[config.mk]
export PLATFORM = ihp-sg13g2
export DESIGN_NAME = tx_mrd_arb
export DESIGN_NICKNAME = d
export VERILOG_FILES = /design/src/rtl/tx_mrd_arb.sv
export SDC_FILE = /design/constraint.sdc
export NUM_CORES = 1
export LEC_CHECK = 0
export ABC_AREA = 1
export BUFFER_PORTS_ARGS = -buffer_cell sg13g2_buf_2
export CAP_MARGIN = 20
export CORE_MARGIN = 20
export CORE_UTILIZATION = 52
export DETAILED_ROUTE_END_ITERATION = 10
export PLACE_DENSITY_LB_ADDON = 0.3
export SYNTH_ARGS = -nofsm -noshare
export SYNTH_HDL_FRONTEND = slang
export SYNTH_SLANG_ARGS = --single-unit
[constraint.sdc]
create_clock -name trn_clk -period 1.1 [get_ports trn_clk]
set_input_delay 0.22 -clock trn_clk [delete_from_list [all_inputs] [get_ports trn_clk]]
set_output_delay 0.22 -clock trn_clk [all_outputs]
set_load 0.02 [all_outputs]
[src/rtl/tx_mrd_arb.sv]
// Purpose : arbitrates primary DMA read chunks against retry re-issues and emits one 2-beat PCIe MRd TLP per grant on TRN TX.
// Latency : request sampled in IDLE at edge N -> ack in cycle N+1, BEAT0 from N+2, BEAT1 one cycle after BEAT0 accepted.
// Backpres: trn_tdst_rdy_n high holds every TRN output; trn_tdst_dsc_n low aborts the TLP and pulses tlp_dropped.
//
// Ports:
//   trn_clk, reset_n                     clock, async active-low reset
//   cfg_completer_id                     requester ID placed in header DW1
//   huge_page_addr_read_from/read_chunk/tlp_tag/qwords_to_rd -> read_chunk_ack           primary requester
//   retry_huge_page_addr_read_from/retry_read_chunk/retry_tlp_tag/retry_dwords_to_rd -> retry_read_chunk_ack
//   trn_td/trn_trem_n/trn_tsof_n/trn_teof_n/trn_tsrc_rdy_n, trn_tdst_rdy_n/trn_tdst_dsc_n  TRN transmit
//   tlp_dropped                          one-cycle pulse when a TLP is discontinued
module tx_mrd_arb (
    input  logic        trn_clk,
    input  logic        reset_n,
    input  logic [15:0] cfg_completer_id,
    input  logic [63:0] huge_page_addr_read_from,
    input  logic        read_chunk,
    input  logic [3:0]  tlp_tag,
    input  logic [8:0]  qwords_to_rd,
    output logic        read_chunk_ack,
    input  logic [63:0] retry_huge_page_addr_read_from,
    input  logic        retry_read_chunk,
    input  logic [3:0]  retry_tlp_tag,
    input  logic [9:0]  retry_dwords_to_rd,
    output logic        retry_read_chunk_ack,
    output logic [63:0] trn_td,
    output logic [7:0]  trn_trem_n,
    output logic        trn_tsof_n,
    output logic        trn_teof_n,
    output logic        trn_tsrc_rdy_n,
    input  logic        trn_tdst_rdy_n,
    input  logic        trn_tdst_dsc_n,
    output logic        tlp_dropped
);

    typedef enum logic [1:0] {
        S_IDLE  = 2'd0,
        S_ACK   = 2'd1,
        S_BEAT0 = 2'd2,
        S_BEAT1 = 2'd3
    } state_t;

    state_t      state_q, state_d;
    logic [1:0]  retry_streak_q, retry_streak_d;
    logic [63:0] addr_q, addr_d;
    logic [3:0]  tag_q, tag_d;
    logic [9:0]  dw_len_q, dw_len_d;

    logic        read_chunk_ack_q, read_chunk_ack_d;
    logic        retry_ack_q, retry_ack_d;
    logic        tlp_dropped_q, tlp_dropped_d;
    logic [63:0] td_q, td_d;
    logic [7:0]  trem_n_q, trem_n_d;
    logic        tsof_n_q, tsof_n_d;
    logic        teof_n_q, teof_n_d;
    logic        tsrc_rdy_n_q, tsrc_rdy_n_d;

    // Header fields derived from the latched request.
    logic        is_4dw;
    logic [31:0] hdr_dw0;
    logic [31:0] hdr_dw1;
    logic [3:0]  last_be;
    logic [31:0] addr_lo;
    logic [63:0] beat1_dat;
    logic        retry_wins;

    assign is_4dw  = (addr_q[63:32] != 32'h0);
    // Host addresses are DW aligned; the two low bits never reach the header.
    assign addr_lo = addr_q[31:0] & 32'hFFFF_FFFC;
    // A single-DW read must carry lastBE = 0; a length of 0 means 1024 DW.
    assign last_be = (dw_len_q == 10'd1) ? 4'h0 : 4'hF;

    // DW0: R, fmt, type, R, TC, R, TD, EP, attr, R, length
    assign hdr_dw0 = {1'b0, (is_4dw ? 2'b01 : 2'b00), 5'b00000,
                      1'b0, 3'b000, 4'b0000,
                      1'b0, 1'b0, 2'b00, 2'b00, dw_len_q};
    assign hdr_dw1 = {cfg_completer_id, 4'b0000, tag_q, last_be, 4'hF};

    assign beat1_dat = is_4dw ? {addr_q[63:32], addr_lo} : {addr_lo, 32'h0};

    // Retry normally wins; after three back-to-back retry grants a pending
    // primary request gets one turn so DMA reads cannot be starved.
    assign retry_wins = retry_read_chunk && !((retry_streak_q == 2'd3) && read_chunk);

    always_comb begin
        state_d          = state_q;
        retry_streak_d   = retry_streak_q;
        addr_d           = addr_q;
        tag_d            = tag_q;
        dw_len_d         = dw_len_q;
        read_chunk_ack_d = 1'b0;
        retry_ack_d      = 1'b0;
        tlp_dropped_d    = 1'b0;
        td_d             = td_q;
        trem_n_d         = trem_n_q;
        tsof_n_d         = tsof_n_q;
        teof_n_d         = teof_n_q;
        tsrc_rdy_n_d     = tsrc_rdy_n_q;

        case (state_q)
            S_IDLE: begin
                if (retry_wins) begin
                    addr_d         = retry_huge_page_addr_read_from;
                    tag_d          = retry_tlp_tag;
                    dw_len_d       = retry_dwords_to_rd;
                    retry_streak_d = (retry_streak_q == 2'd3) ? 2'd3 : retry_streak_q + 2'd1;
                    retry_ack_d    = 1'b1;
                    state_d        = S_ACK;
                end else if (read_chunk) begin
                    addr_d           = huge_page_addr_read_from;
                    tag_d            = tlp_tag;
                    dw_len_d         = {qwords_to_rd, 1'b0};
                    retry_streak_d   = 2'd0;
                    read_chunk_ack_d = 1'b1;
                    state_d          = S_ACK;
                end
            end

            // The ack flop is already high in this state; load the header beat.
            S_ACK: begin
                td_d         = {hdr_dw0, hdr_dw1};
                trem_n_d     = 8'h00;
                tsof_n_d     = 1'b0;
                teof_n_d     = 1'b1;
                tsrc_rdy_n_d = 1'b0;
                state_d      = S_BEAT0;
            end

            S_BEAT0: begin
                if (!trn_tdst_dsc_n) begin
                    tlp_dropped_d = 1'b1;
                    td_d          = 64'h0;
                    trem_n_d      = 8'hFF;
                    tsof_n_d      = 1'b1;
                    teof_n_d      = 1'b1;
                    tsrc_rdy_n_d  = 1'b1;
                    state_d       = S_IDLE;
                end else if (!trn_tdst_rdy_n) begin
                    td_d     = beat1_dat;
                    trem_n_d = is_4dw ? 8'h00 : 8'h0F;
                    tsof_n_d = 1'b1;
                    teof_n_d = 1'b0;
                    state_d  = S_BEAT1;
                end
            end

            S_BEAT1: begin
                if (!trn_tdst_dsc_n || !trn_tdst_rdy_n) begin
                    tlp_dropped_d = !trn_tdst_dsc_n;
                    td_d          = 64'h0;
                    trem_n_d      = 8'hFF;
                    tsof_n_d      = 1'b1;
                    teof_n_d      = 1'b1;
                    tsrc_rdy_n_d  = 1'b1;
                    state_d       = S_IDLE;
                end
            end

            default: state_d = S_IDLE;
        endcase
    end

    always_ff @(posedge trn_clk or negedge reset_n) begin
        if (!reset_n) begin
            state_q          <= S_IDLE;
            retry_streak_q   <= 2'd0;
            addr_q           <= 64'h0;
            tag_q            <= 4'h0;
            dw_len_q         <= 10'h0;
            read_chunk_ack_q <= 1'b0;
            retry_ack_q      <= 1'b0;
            tlp_dropped_q    <= 1'b0;
            td_q             <= 64'h0;
            trem_n_q         <= 8'hFF;
            tsof_n_q         <= 1'b1;
            teof_n_q         <= 1'b1;
            tsrc_rdy_n_q     <= 1'b1;
        end else begin
            state_q          <= state_d;
            retry_streak_q   <= retry_streak_d;
            addr_q           <= addr_d;
            tag_q            <= tag_d;
            dw_len_q         <= dw_len_d;
            read_chunk_ack_q <= read_chunk_ack_d;
            retry_ack_q      <= retry_ack_d;
            tlp_dropped_q    <= tlp_dropped_d;
            td_q             <= td_d;
            trem_n_q         <= trem_n_d;
            tsof_n_q         <= tsof_n_d;
            teof_n_q         <= teof_n_d;
            tsrc_rdy_n_q     <= tsrc_rdy_n_d;
        end
    end

    assign read_chunk_ack       = read_chunk_ack_q;
    assign retry_read_chunk_ack = retry_ack_q;
    assign tlp_dropped          = tlp_dropped_q;
    assign trn_td               = td_q;
    assign trn_trem_n           = trem_n_q;
    assign trn_tsof_n           = tsof_n_q;
    assign trn_teof_n           = teof_n_q;
    assign trn_tsrc_rdy_n       = tsrc_rdy_n_q;

endmodule

## Word level (Yosys, flattened, before mapping)

Index checks and enable logic that the tools add are counted.

| storage, ports and cells | value |
|---|---|
| bits in registers | 160 |
| input bits | 177 |

| operators by class | value |
|---|---|
| add/sub/neg operators | 1 |
| equal/unequal tests | 9 |
| mux-type cells | 44 |
| reductions and logical operators | 14 |

Operator list:

| operator | number |
|---|---|
| two-way mux 64 bit | 6 |
| one-hot mux 64 bit (3 select lines) | 1 |
| nonzero test 32 bit | 1 |
| two-way mux 8 bit | 3 |
| one-hot mux 8 bit (3 select lines) | 1 |
| two-way mux 10 bit | 2 |
| two-way mux 2 bit | 8 |
| two-way mux 4 bit | 4 |
| two-way mux 1 bit | 14 |
| equality test 10 x 1 -> 1 bit, second input constant | 1 |
| one-hot mux 1 bit (3 select lines) | 3 |
| AND reduction 3 bit | 3 |
| one-hot mux 2 bit (4 select lines) | 1 |
| equality test 2 bit, second input constant | 3 |
| != test 3 bit, second input constant | 2 |
| != test 2 bit, second input constant | 2 |
| logical NOT 1 bit | 3 |
| nonzero test 3 bit | 1 |
| adder 2 x 1 -> 2 bit, second input constant | 1 |
| equality test 2 x 1 -> 1 bit, second input constant | 1 |
| logical AND 1 bit | 2 |
| logical NOT 2 bit | 1 |
| one-hot mux 1 bit (2 select lines) | 1 |
| AND reduction 2 bit | 1 |
| other kinds (2) | 2 |

## Longest topological paths before layout

Gate-level depths: netlist of the first run.

| depth | value |
|---|---|
| word-level depth | 6 |
| gate-level depth with buffers | 12 |
| mapped depth without buffers | 11 |

## Least setup slack after synthesis of the first run

OpenSTA, ideal clock, no wires.

| path | value |
|---|---|
| path type | register to register |
| from | register addr_q[52] |
| to | register td_q[28] (netlist: trn_td[28]) |
| arrival | 873 ps |
| data required time | 980 ps |
| setup slack | 107 ps |
| stages on the path, launching flop included | 13 |
| path buffers | 2 |
| path through | dfrbpq_1 > inv_8 > nand2_2 > inv_2 > nand2_2 > nor2_2 > nand2_2 > nor2_2 > nor2_2 > buf_8 > buf_16 > nand3_1 > nand2_1 |

| between the ends | value |
|---|---|
| cells in the longest elaborated chain, start to end | 5 |

RTL lines:

| what | RTL line | source |
|---|---|---|
| start: declaration | 45 | `logic [63:0] addr_q, addr_d;` |
| start signal: assignment | 181 | `addr_q <= addr_d;` |
| nonzero test 32 bit | 67 | `assign is_4dw = (addr_q[63:32] != 32'h0);` |
| two-way mux 64 bit | 79 | `assign beat1_dat = is_4dw ? {addr_q[63:32], addr_lo} : {addr_lo, 32'h0};` |
| two-way mux 64 bit | 138 | `end else if (!trn_tdst_rdy_n) begin` |
| two-way mux 64 bit | 130 | `if (!trn_tdst_dsc_n) begin` |
| one-hot mux 64 bit (3 select lines) | 100 | `case (state_q)` |
| end signal: assignment | 187 | `td_q <= td_d;` |
| end: declaration | 52 | `logic [63:0] td_q, td_d;` |

Every way passes these cells. The select of a mux whose other input is x is not followed.
A chain may end at the register's enable or synchronous reset.

## Final worst setup path of the first run

| path | value |
|---|---|
| from | register addr_q[47] |
| to | register td_q[40] (netlist: trn_td[40]) |

Same word-level chain as after synthesis.

==> summary.txt, run 1 <==
Power
  • Worst IR drop on VDD: 37300 uV
  • Overall power of the completed layout: 24900 uW
  • Lkg Pwr: between 0.5 and 0.6 uW
  • Power Dens Cells: 1330 nW/um2

Drt
  • Starting DRT DRC Count: 325
  • Via total after detailed routing: approximately 7000
  • Number of antenna-violating nets in the routed design: 0
  • DR vias/cell: 5.65
  • Post-DR wirelength/cell: 27.3 um
  • Iteration count of the initial detailed-routing pass: 4
  • Number of remaining DRC errors: 0
  • Routed wire length: 34400 um

Floorplanning
  • Overall die area: 40400 um2
  • Starting Density: 54.2%
  • Total core area: 24900 um2
  • Width of the chip: 201 um
  • Cell Rows: 41
  • Tapcells: 0
  • I/O pin cnt: 255
  • Vertical die dimension: 201 um

STA
  • Setup repair after global routing missed its margin: yes
  • Final number of setup-violating endpoints: 24
  • Clock Skew: 0.00566 ns
  • Hold_ws: roughly 0.025 ns
  • Transition time at the pin with the least slew margin: 0.234 ns
  • Setup TNS Final: -0.246 ns
  • Endpoints failing hold: 0
  • Pins over their fanout limit: 1
  • Post-route worst setup slack: -0.0217 ns
  • Ratio of final minimum period to clock period: 102%
  • Headroom to the max-slew limit: between 90% and 100%
  • Final period demand of the worst path: approximately 1.1 ns
  • Highest Clock Rate: 0.891 GHz
  • Total count of max-transition violations in the final report: 0

Clock network
  • Sinks on the clock net: around 150
  • Library cell used as clock root buffer: sg13g2_buf_8
  • Count of H-tree levels built during CTS: 5
  • Clock network latency to the later pin of the worst-skew pair: 0.37 ns
  • TritonCTS clock tree: done
  • Clock-pin slew on the worst setup and hold paths: approximately 0.030 ns
  • Buffer depth of the longest clock path: 3
  • Number of clock buffers inserted by TritonCTS: 49

Setup path
  • Type of element launching the critical path: flip-flop
  • Most common cell on crit path: sg13g2_nand2_1
  • Crit Path Class: flip-flop to flip-flop
  • Cell at the slowest stage of the critical path: sg13g2_dfrbpq_2
  • Critical path arrival: about 1.4 ns
  • Sort of element at the end of the critical path: flip-flop
  • Crit-path cells: nor2_2 > nand2_2 > nor2_2 > nand2_2 > nor2_2 > buf_8 > buf_16 > nand2_1 > nand2_1 > nand2_1 > nand2_1
  • Req. time, crit path: 1.35 ns
  • Crit-path max FO: 8
  • Largest stage delay on the critical path: 0.19 ns

Placed design
  • Number of buffers added on ports: 250
  • Routability congestion estimate from global placement: 0.582
  • Post-detail-place hpwl: 27200 um
  • Placed instance area: roughly 17000 um2
  • Inst Count DP: 1195

Finish
  • Sequential cell area: between 7000 and 8000 um2
  • Synth-to-Final Area Change: 39.1%
  • Count of nets after finishing: 1433
  • Area taken by multi-input logic gates: 4960 um2
  • Fin area: 18800 um2
  • N_diodes: 0
  • Final-layout fill cell count: 1082
  • Fraction of layout cells with a size suffix above 1: between 30 and 40%
  • Number of standard cells in the final layout excluding fillers: between 1000 and 1500

Logic synthesis
  • Cell Area, Synth: between 10000 and 15000 um2
  • Netlist cell types: 23
  • Number of synthesis warnings: 1
  • Synthesized flop and latch total: 151
  • Post-synth top flop: sg13g2_dfrbpq_1
  • Syn_nets: ~1000
  • Sequential area share after synthesis: 54.8%
  • Count of mapped cells out of synthesis: 861
  • Average instance area after synthesis: 15.7 um2

Global route
  • Pin count of the biggest net entering global routing: 17
  • Tot GR Track Use: about 11%
  • Number of antenna violations at the first check in global routing: 0
  • Vias in the first global route: about 7300
  • Total congestion overflow: 0
  • First-pass GRT wire length: between 50000 and 60000 um

Outcome
  • Failing checks: fanout limit, setup timing
  • Status: complete, but fails checks

Run
  • Number of maximum-capacitance violations: 0

Worst hold path
  • Type of the tightest min-delay check: primary input to flip-flop
cell usage after synthesis, types with 8 or more instances:
master / n / area share [%]
sg13g2_a21oi_1: 83 / 5.6
sg13g2_inv_1: 93 / 3.8
sg13g2_nor2_1: 13 / 0.70
sg13g2_a22oi_1: 106 / 8.5
sg13g2_nand3_1: 26 / 1.7
sg13g2_nor2_2: 22 / 1.8
sg13g2_buf_2: 13 / 0.87
sg13g2_nand2_1: 274 / 15
sg13g2_buf_1: 28 / 1.5
sg13g2_buf_4: 8 / 0.86
sg13g2_dfrbpq_1: 151 / 55
sg13g2_o21ai_1: 10 / 0.67
sg13g2_buf_8: 12 / 2.1
registers in the layout, indices dropped and copies added (netlist names):
signal / flops
trn_tsrc_rdy_n: 1
addr_q: 62
tag_q: 4
state_q: 2
retry_streak_q: 2
dw_len_q: 10
trn_teof_n: 1
tlp_dropped: 1
trn_tsof_n: 1
retry_read_chunk_ack: 1
trn_td: 63
read_chunk_ack: 1
trn_trem_n: 2
kinds of logic (layout without fill, tap and decap cells):
family / count (synthesis) / in the layout / synth area share [%]
AO/OA/AOI/OAI: 201 / 201 / 15.0
flip-flops: 151 / 151 / 54.8
buffers and inverters: 162 / 564 / 10.2
AND/OR/NAND/NOR: 347 / 347 / 20.0
per-layer routing:
metal	up-vias	routed length (um)	GRT usage, %	share of wire, %
Metal3	161	14800	17.4	43
Metal4	0	1180	0.298	3.4
Metal5	-	0	0	0
Metal1	3757	-	-	-
Metal2	3214	18400	27.8	54
critical path, delay by kind of cell (launching register included):
kind / cells / cell delay, ns
buf+inv: 2 / 0.21
flops: 1 / 0.19
simple gates: 9 / 0.59
metrics by stage:
step                      setup WS [ns]  util, %
after floorplan                   0.107        -
after global placement          -0.0783     66.9
after detailed placement         -0.161     66.9
after CTS                      -0.00999     73.8
after global routing             -0.114     75.3
final                           -0.0217     75.3
timing repair:
item | 4_1_cts | 5_1_grt
hold endpoints to repair | 0 | 1
endpoints found under the setup margin | 62 | 93
pin swaps | 8 | 8
resized for setup | 21 | 73
hold buffers | 0 | 1
setup buffers | 9 | 1
cell usage in the layout, fill, tap and decap left out, types with 2 or more instances in the layout:
cell type        instances
sg13g2_buf_2           281
sg13g2_nand2_1         211
sg13g2_dfrbpq_1        147
sg13g2_a22oi_1         106
sg13g2_inv_1           101
sg13g2_a21oi_1          83
sg13g2_buf_1            72
sg13g2_nand2_2          70
sg13g2_buf_8            67
sg13g2_nand3_1          26
sg13g2_nor2_2           25
sg13g2_buf_16           20
sg13g2_buf_4            15
sg13g2_nor2_1           10
sg13g2_o21ai_1          10
sg13g2_inv_2             4
sg13g2_dfrbpq_2          4
sg13g2_inv_4             2
sg13g2_nor3_2            2
sg13g2_a21o_1            2
path summary, 6_finish.rpt:
| path | from | end | slack, ns | cells after the start |
|---|---|---|---|---|
| hold reg to reg | trn_td[60] | trn_td[60] | 0.29 | 2 |
| setup reg to reg | addr_q[47] | trn_td[40] | -0.02 | 11 |
| hold / removal | retry_dwords_to_rd[0] | dw_len_q[0] | 0.03 | 3 |
| min in group asynchronous | reset_n | addr_q[28] | 0.21 | 2 |
| setup / recovery | addr_q[47] | trn_td[40] | -0.02 | 11 |
| max in group asynchronous | reset_n | retry_read_chunk_ack | 0.54 | 3 |
final cells by class:
cell class,instances,share of cell area [%]
clock buffer,49,8.01
multi-input combinational,548,26.4
sequential,151,39.4
inverter,99,3.03
clock inverter,9,0.261
timing repair buffer,407,22.8
power breakdown:
part / internal (uW) / switching, uW
logic: 3020 / 4040
clock network: 4330 / 1900
registers: 10700 / 978
Note: power is estimated with default switching activity, not from simulation.
==> inputs of run 2 (changes only) <==
REMOVE_ABC_BUFFERS = 1   (was unset)
==> summary.txt, run 2 (synthesized netlist as in run 1, its figures left out) <==
Global route
  • Metal4 Track Usage GR: less than 1%
  • First-pass GRT wire length: 52400 um
  • Pin count of the biggest net entering global routing: 17
  • Metal2 layer usage reported by global route: 30.1%
  • Number of antenna violations at the first check in global routing: 0
  • Layer with the highest usage: Metal2
  • Metal3 Resource Use GR: roughly 17%
  • Total congestion overflow: 0
  • Tot GR Track Use: a little under an eighth
  • Vias in the first global route: 7519

STA
  • Final period demand of the worst path: 1.13 ns
  • Clock Skew: between 0.007 and 0.008 ns
  • Transition time at the pin with the least slew margin: 0.229 ns
  • Highest Clock Rate: 0.884 GHz
  • Post-route worst setup slack: -0.0313 ns
  • Hold_ws: 0.0249 ns
  • Setup TNS Final: -0.340 ns
  • Final number of setup-violating endpoints: 34
  • Total count of max-transition violations in the final report: 0
  • Pins over their fanout limit: 1
  • Endpoints failing hold: 0
  • Ratio of final minimum period to clock period: 103%
  • Setup repair after global routing missed its margin: yes
  • Headroom to the max-slew limit: between 90% and 100%

Floorplanning
  • Width of the chip: 201 um
  • I/O pin cnt: 255
  • Starting Density: between 50% and 60%
  • Overall die area: 40400 um2
  • Total core area: 24900 um2
  • Cell Rows: 41
  • Vertical die dimension: slightly above 200 um
  • Tapcells: 0

Finish
  • N_diodes: 0
  • Number of standard cells in the final layout excluding fillers: about 1300
  • Synth-to-Final Area Change: 43.7%
  • Commonest cells after routing, fill and taps aside: 271 x sg13g2_buf_2, 171 x sg13g2_nand2_1, 141 x sg13g2_dfrbpq_1
  • Fraction of layout cells with a size suffix above 1: 43.0%
  • Count of nets after finishing: 1448
  • Flip-flop count of the largest register, all copies and words added: 63
  • Fin area: 19400 um2
  • Most common cell after layout, fill and taps aside: sg13g2_buf_2

Setup path
  • Crit Path Class: flip-flop to flip-flop
  • Critical path arrival: 1.37 ns
  • Crit-path max FO: 8
  • Cell at the slowest stage of the critical path: sg13g2_dfrbpq_2
  • Largest stage delay on the critical path: 0.19 ns
  • Sort of element at the end of the critical path: flip-flop
  • Most common cell on crit path: sg13g2_nor2_2
  • Req. time, crit path: 1.34 ns
  • Type of element launching the critical path: flip-flop
  • Crit-path cells: nor2_2 > nand2_2 > nor2_2 > nand2_2 > nor2_2 > nor2_2 > buf_8 > buf_16 > nand3_1 > nand2_1

Drt
  • Iteration count of the initial detailed-routing pass: 4
  • Starting DRT DRC Count: 329
  • Number of remaining DRC errors: 0
  • Post-DR wirelength/cell: 28.0 um
  • DR vias/cell: 5.70
  • Routed wire length: 35800 um
  • Number of antenna-violating nets in the routed design: 0
  • Via total after detailed routing: roughly 7300

Placed design
  • Routability congestion estimate from global placement: 0.568
  • Placed instance area: 16900 um2
  • Inst Count DP: 1198
  • Post-detail-place hpwl: 27600 um
  • Number of buffers added on ports: 250

Power
  • Overall power of the completed layout: 25600 uW
  • Cell internal power dissipation: between 15000 and 20000 uW
  • Lkg Pwr: 0.531 uW
  • Worst IR drop on VDD: ~19000 uV
  • Clock Power Share: between 20 and 25%
  • Proportion of power drawn by combinational gates: between 30% and 40%
  • Sequential share of power: 45.6%
  • Switch share: 27.9%
  • Power Dens Cells: 1320 nW/um2
  • Sw power: 7140 uW

Clock network
  • Library cell used as clock root buffer: sg13g2_buf_8
  • TritonCTS clock tree: done
  • Count of H-tree levels built during CTS: 5
  • Sinks on the clock net: 151
  • Clock network latency to the later pin of the worst-skew pair: 0.37 ns
  • Number of clock buffers inserted by TritonCTS: 49
  • Clock-pin slew on the worst setup and hold paths: about 0.030 ns
  • Buffer depth of the longest clock path: 3

Outcome
  • Failing checks: fanout limit, setup timing
  • Status: complete, but fails checks

Run
  • Number of maximum-capacitance violations: 0

Worst hold path
  • Type of the tightest min-delay check: primary input to flip-flop
[run 2: cell count changes in the layout (fill, tap and decap cells not counted), sizes merged]
cell,delta
buf,+14
dlygate4sd3,+1
[run 2: cell type report]
type	instances	area [um2]
sequential	151	7420
fill	1033	5530
multi-input combinational	548	5130
timing repair buffer	422	4730
clock buffer	49	1500
inverter	99	573
clock inverter	9	49.0
[run 2: final timing paths]
kind,startpoint,end,slack (ns),depth (start not counted)
worst max-delay path,addr_q[39],trn_td[13],-0.03,10
worst min-delay path,retry_dwords_to_rd[0],dw_len_q[0],0.02,3
worst max register to register,addr_q[39],trn_td[13],-0.03,10
worst min register to register,trn_td[32],trn_td[32],0.29,2
max in group asynchronous,reset_n,addr_q[9],0.50,3
min in group asynchronous,reset_n,trn_td[26],0.25,2
[run 2: through the flow]
step           utilization, %  worst slack (ns)
2_1_floorplan               -             -1.89
3_3_place_gp             67.7            -0.119
3_5_place_dp             67.8            -0.208
4_1_cts                  74.7        0.00000411
5_1_grt                  77.8            -0.103
6_report                 77.8           -0.0313
[run 2: worst max-delay path, delay by kind of cell, from the launching register on]
kind          cells  cell delay [ns]
flops             1             0.19
simple gates      8             0.64
buf+inv           2             0.18
[run 2: what timing repair did]
action                     in CTS  in global routing
hold endpoints to repair        1                  1
cloned                          0                  0
hold buffers                    1                  1
pin swaps                      12                 21
setup buffers                   7                 13
resized for setup              20                134
setup endpoints to repair     107                104
[run 2: power groups by stage]
| stage | Combinational, uW | Sequential, uW | Clock [uW] |
|---|---|---|---|
| 2_1_floorplan | 2900 | 11800 | 0 |
| 3_3_place_gp | 6890 | 11600 | 0 |
| 3_5_place_dp | 7030 | 11600 | 0 |
| 4_1_cts | 7200 | 11600 | 6260 |
| 5_1_grt | 8450 | 11800 | 6520 |
| 6_report | 7710 | 11700 | 6230 |
[run 2: routing by layer]
layer	wire [um]	up-vias	part of all wire (%)
Metal1	-	3787	-
Metal2	20000	3300	56
Metal3	14400	200	40
Metal4	1430	0	4.0
Metal5	0	-	0
==> inputs of run 3 (changes only) <==
ABC_AREA = unset   (was 1)
CORE_UTILIZATION = 47   (was 52)
clock period = 0.95 ns   (was 1.1 ns; I/O delays follow)
==> summary.txt, run 3 <==
Logic synthesis
  • Top-count cell post-synth: sg13g2_dfrbpq_1
  • Number of synthesis warnings: 1
  • Count of mapped cells out of synthesis: 746
  • Average instance area after synthesis: 17.5 um2
  • Top cell type's share of synthesized area: 56.6%
  • Sequential area share after synthesis: 56.6%
  • Cell types with the highest counts after synthesis: 151 x sg13g2_dfrbpq_1, 109 x sg13g2_o21ai_1, 106 x sg13g2_a21oi_1
  • Post-synth top flop: sg13g2_dfrbpq_1
  • Top cells by area in the synthesized netlist: sg13g2_dfrbpq_1 57%, sg13g2_o21ai_1 7.6%, sg13g2_a21oi_1 7.4%
  • Netlist cell types: 28
  • Synthesized flop and latch total: 151
  • Most area-hungry cell type in the Yosys netlist: sg13g2_dfrbpq_1
  • Cell Area, Synth: 13100 um2

STA
  • Pins over their fanout limit: 1
  • Transition time at the pin with the least slew margin: roughly 0.23 ns
  • Post-route worst setup slack: -0.370 ns
  • Clock Skew: 0.00653 ns
  • Total count of max-transition violations in the final report: 0
  • Highest Clock Rate: 0.758 GHz
  • Setup repair after global routing missed its margin: yes
  • Final period demand of the worst path: 1.32 ns
  • Headroom to the max-slew limit: 90.6%
  • Endpoints failing hold: 0
  • Ratio of final minimum period to clock period: 139%
  • Final number of setup-violating endpoints: 136

Finish
  • Utilization after layout: 75.0%
  • Final-layout fill cell count: 1131
  • Fraction of layout cells with a size suffix above 1: between 40% and 50%
  • Most common cell after layout, fill and taps aside: sg13g2_buf_2
  • N_diodes: 0
  • Flip-flop count of the largest register, all copies and words added: 63
  • Number of standard cells in the final layout excluding fillers: 1211
  • Commonest cells after routing, fill and taps aside: 271 x sg13g2_buf_2, 146 x sg13g2_dfrbpq_1, 109 x sg13g2_o21ai_1
  • Fin area: 20300 um2
  • Count of nets after finishing: about 1400
  • Synth-to-Final Area Change: 55.3%

Setup path
  • Crit Path Class: flip-flop to flip-flop
  • Count of cells along the worst register-to-register path: 8
  • Crit-path max FO: 8
  • Req. time, crit path: 1.20 ns
  • Worst flop-to-flop path startpoint: addr_q[63]
  • Critical path arrival: 1.57 ns
  • Sort of element at the end of the critical path: flip-flop
  • Type of element launching the critical path: flip-flop
  • Worst flop-to-flop path endpoint: trn_td[37]
  • Setup slack of the worst register-to-register path: -0.37 ns

Drt
  • Post-DR wirelength/cell: between 20 and 30 um
  • Number of antenna-violating nets in the routed design: 0
  • Via total after detailed routing: 6930
  • DR vias/cell: 5.72
  • Iteration count of the initial detailed-routing pass: 4
  • Routed wire length: about 36000 um
  • Number of remaining DRC errors: 0
  • Starting DRT DRC Count: 349

Placed design
  • Placed instance area: about 17000 um2
  • Routability congestion estimate from global placement: 0.568
  • Worst-case setup slack after placement: -0.346 ns
  • Number of buffers added on ports: 250
  • Post-detail-place hpwl: about 27000 um
  • Inst Count DP: 1124

Outcome
  • Failing checks: fanout limit, setup timing
  • Status: complete, but fails checks

Clock network
  • Count of H-tree levels built during CTS: 5
  • Number of clock buffers inserted by TritonCTS: 49
  • Sinks on the clock net: 151
  • Buffer depth of the longest clock path: 3
  • Clock network latency to the later pin of the worst-skew pair: 0.37 ns
  • Clock-pin slew on the worst setup and hold paths: ~0.030 ns
  • TritonCTS clock tree: done
  • Library cell used as clock root buffer: sg13g2_buf_8

Global route
  • Total congestion overflow: 0
  • Pin count of the biggest net entering global routing: 17
  • First-pass GRT wire length: ~52000 um
  • Tot GR Track Use: ~11%
  • Vias in the first global route: approximately 7000
  • Number of antenna violations at the first check in global routing: 0

Floorplanning
  • Total core area: 27100 um2
  • I/O pin cnt: 255
  • Vertical die dimension: 207 um
  • Starting Density: between 40 and 50%
  • Tapcells: 0
  • Cell Rows: 43
  • Width of the chip: 207 um
  • Overall die area: 42800 um2

Power
  • Power Dens Cells: 1480 nW/um2
  • Lkg Pwr: 0.639 uW
  • Overall power of the completed layout: 30100 uW
  • Worst IR drop on VDD: 21500 uV

Worst hold path
  • Worst-case hold path end point: trn_td[29]
  • Type of the tightest min-delay check: primary input to flip-flop
  • Worst hold path stage count: 3
  • Hold path startpoint: cfg_completer_id[13]

Run
  • Number of maximum-capacitance violations: 0
-- run 3: cell types whose count changed after synthesis, moves of 10 or more --
| cell | before | now |
|---|---|---|
| sg13g2_and2_1 | 0 | 49 |
| sg13g2_a21oi_1 | 83 | 106 |
| sg13g2_nand3_1 | 26 | 6 |
| sg13g2_buf_2 | 13 | 23 |
| sg13g2_nor2_2 | 22 | 4 |
| sg13g2_nand2_1 | 274 | 81 |
| sg13g2_o21ai_1 | 10 | 109 |
| sg13g2_nor2_1 | 13 | 38 |
| sg13g2_mux2_1 | 0 | 29 |
| sg13g2_inv_1 | 93 | 41 |
| sg13g2_a22oi_1 | 106 | 35 |
-- run 3: worst max path at each step --
stage               slack [ns]        from                 to  depth (start not counted)
floorplan                -3.32  read_chunk  retry_streak_q[0]                          3
global placement         -0.29  addr_q[40]         trn_td[48]                          7
detailed placement       -0.35  addr_q[63]         trn_td[55]                          7
CTS                      -0.32  addr_q[54]         trn_td[39]                          8
global route             -0.46  addr_q[63]         trn_td[39]                          8
finish                   -0.37  addr_q[63]         trn_td[37]                          8
-- run 3: routing by layer --
metal / track usage [%] / wire [um] / vias to the layer above
Metal3: 16.2 / 14400 / 140
Metal4: 0.0944 / 891 / 0
Metal5: 0 / 0 / -
Metal2: 28.8 / 20300 / 3173
Metal1: - / - / 3617
-- run 3: logic make-up after synthesis --
family,after synthesis,share of synthesized area [%]
AO/OA/AOI/OAI,261,18.9
XOR/XNOR,1,0.111
buffers and inverters,104,7.21
flip-flops,151,56.6
multiplexers,29,4.02
AND/OR/NAND/NOR,200,13.2
-- run 3: what timing repair did --
item,4_1_cts,5_1_grt
endpoints found under the setup margin,144,150
setup buffers,18,8
pin swaps,62,36
endpoints found under the hold margin,5,2
gates resized for setup,138,66
hold buffers,5,2
-- run 3: power breakdown --
group | internal [uW] | switching (uW)
registers | 12200 | 1030
logic | 4620 | 4980
clock network | 5020 | 2220
total | 21900 | 8230
-- run 3: layout make-up --
| type | instances | area [um2] | area share [%] |
|---|---|---|---|
| inverters | 41 | 227 | 1.12 |
| clock inverters | 9 | 49.0 | 0.241 |
| flip-flops and latches | 151 | 7410 | 36.5 |
| multi-input cells | 491 | 5330 | 26.3 |
| repair buffers | 470 | 5790 | 28.5 |
| clock buffers | 49 | 1500 | 7.41 |
-- run 3: metrics by stage --
| step | TNS [ns] | hold slack, ns |
|---|---|---|
| floorplan | -286.02 | 0.243 |
| global placement | -23.34 | 0.272 |
| detailed placement | -25.55 | 0.276 |
| CTS | -19.43 | 0.000893 |
| global route | -34.39 | 0.00187 |
| finish | -23.36 | 0.0161 |
-- run 3: critical path, stage by stage (launching register included) --
cell	delay (ns)
sg13g2_dfrbpq_1	0.18
sg13g2_nor4_2	0.20
sg13g2_nand4_1	0.22
sg13g2_buf_1	0.12
sg13g2_or2_1	0.11
sg13g2_buf_2	0.10
sg13g2_nor2_2	0.07
sg13g2_buf_8	0.09
sg13g2_a21o_1	0.11
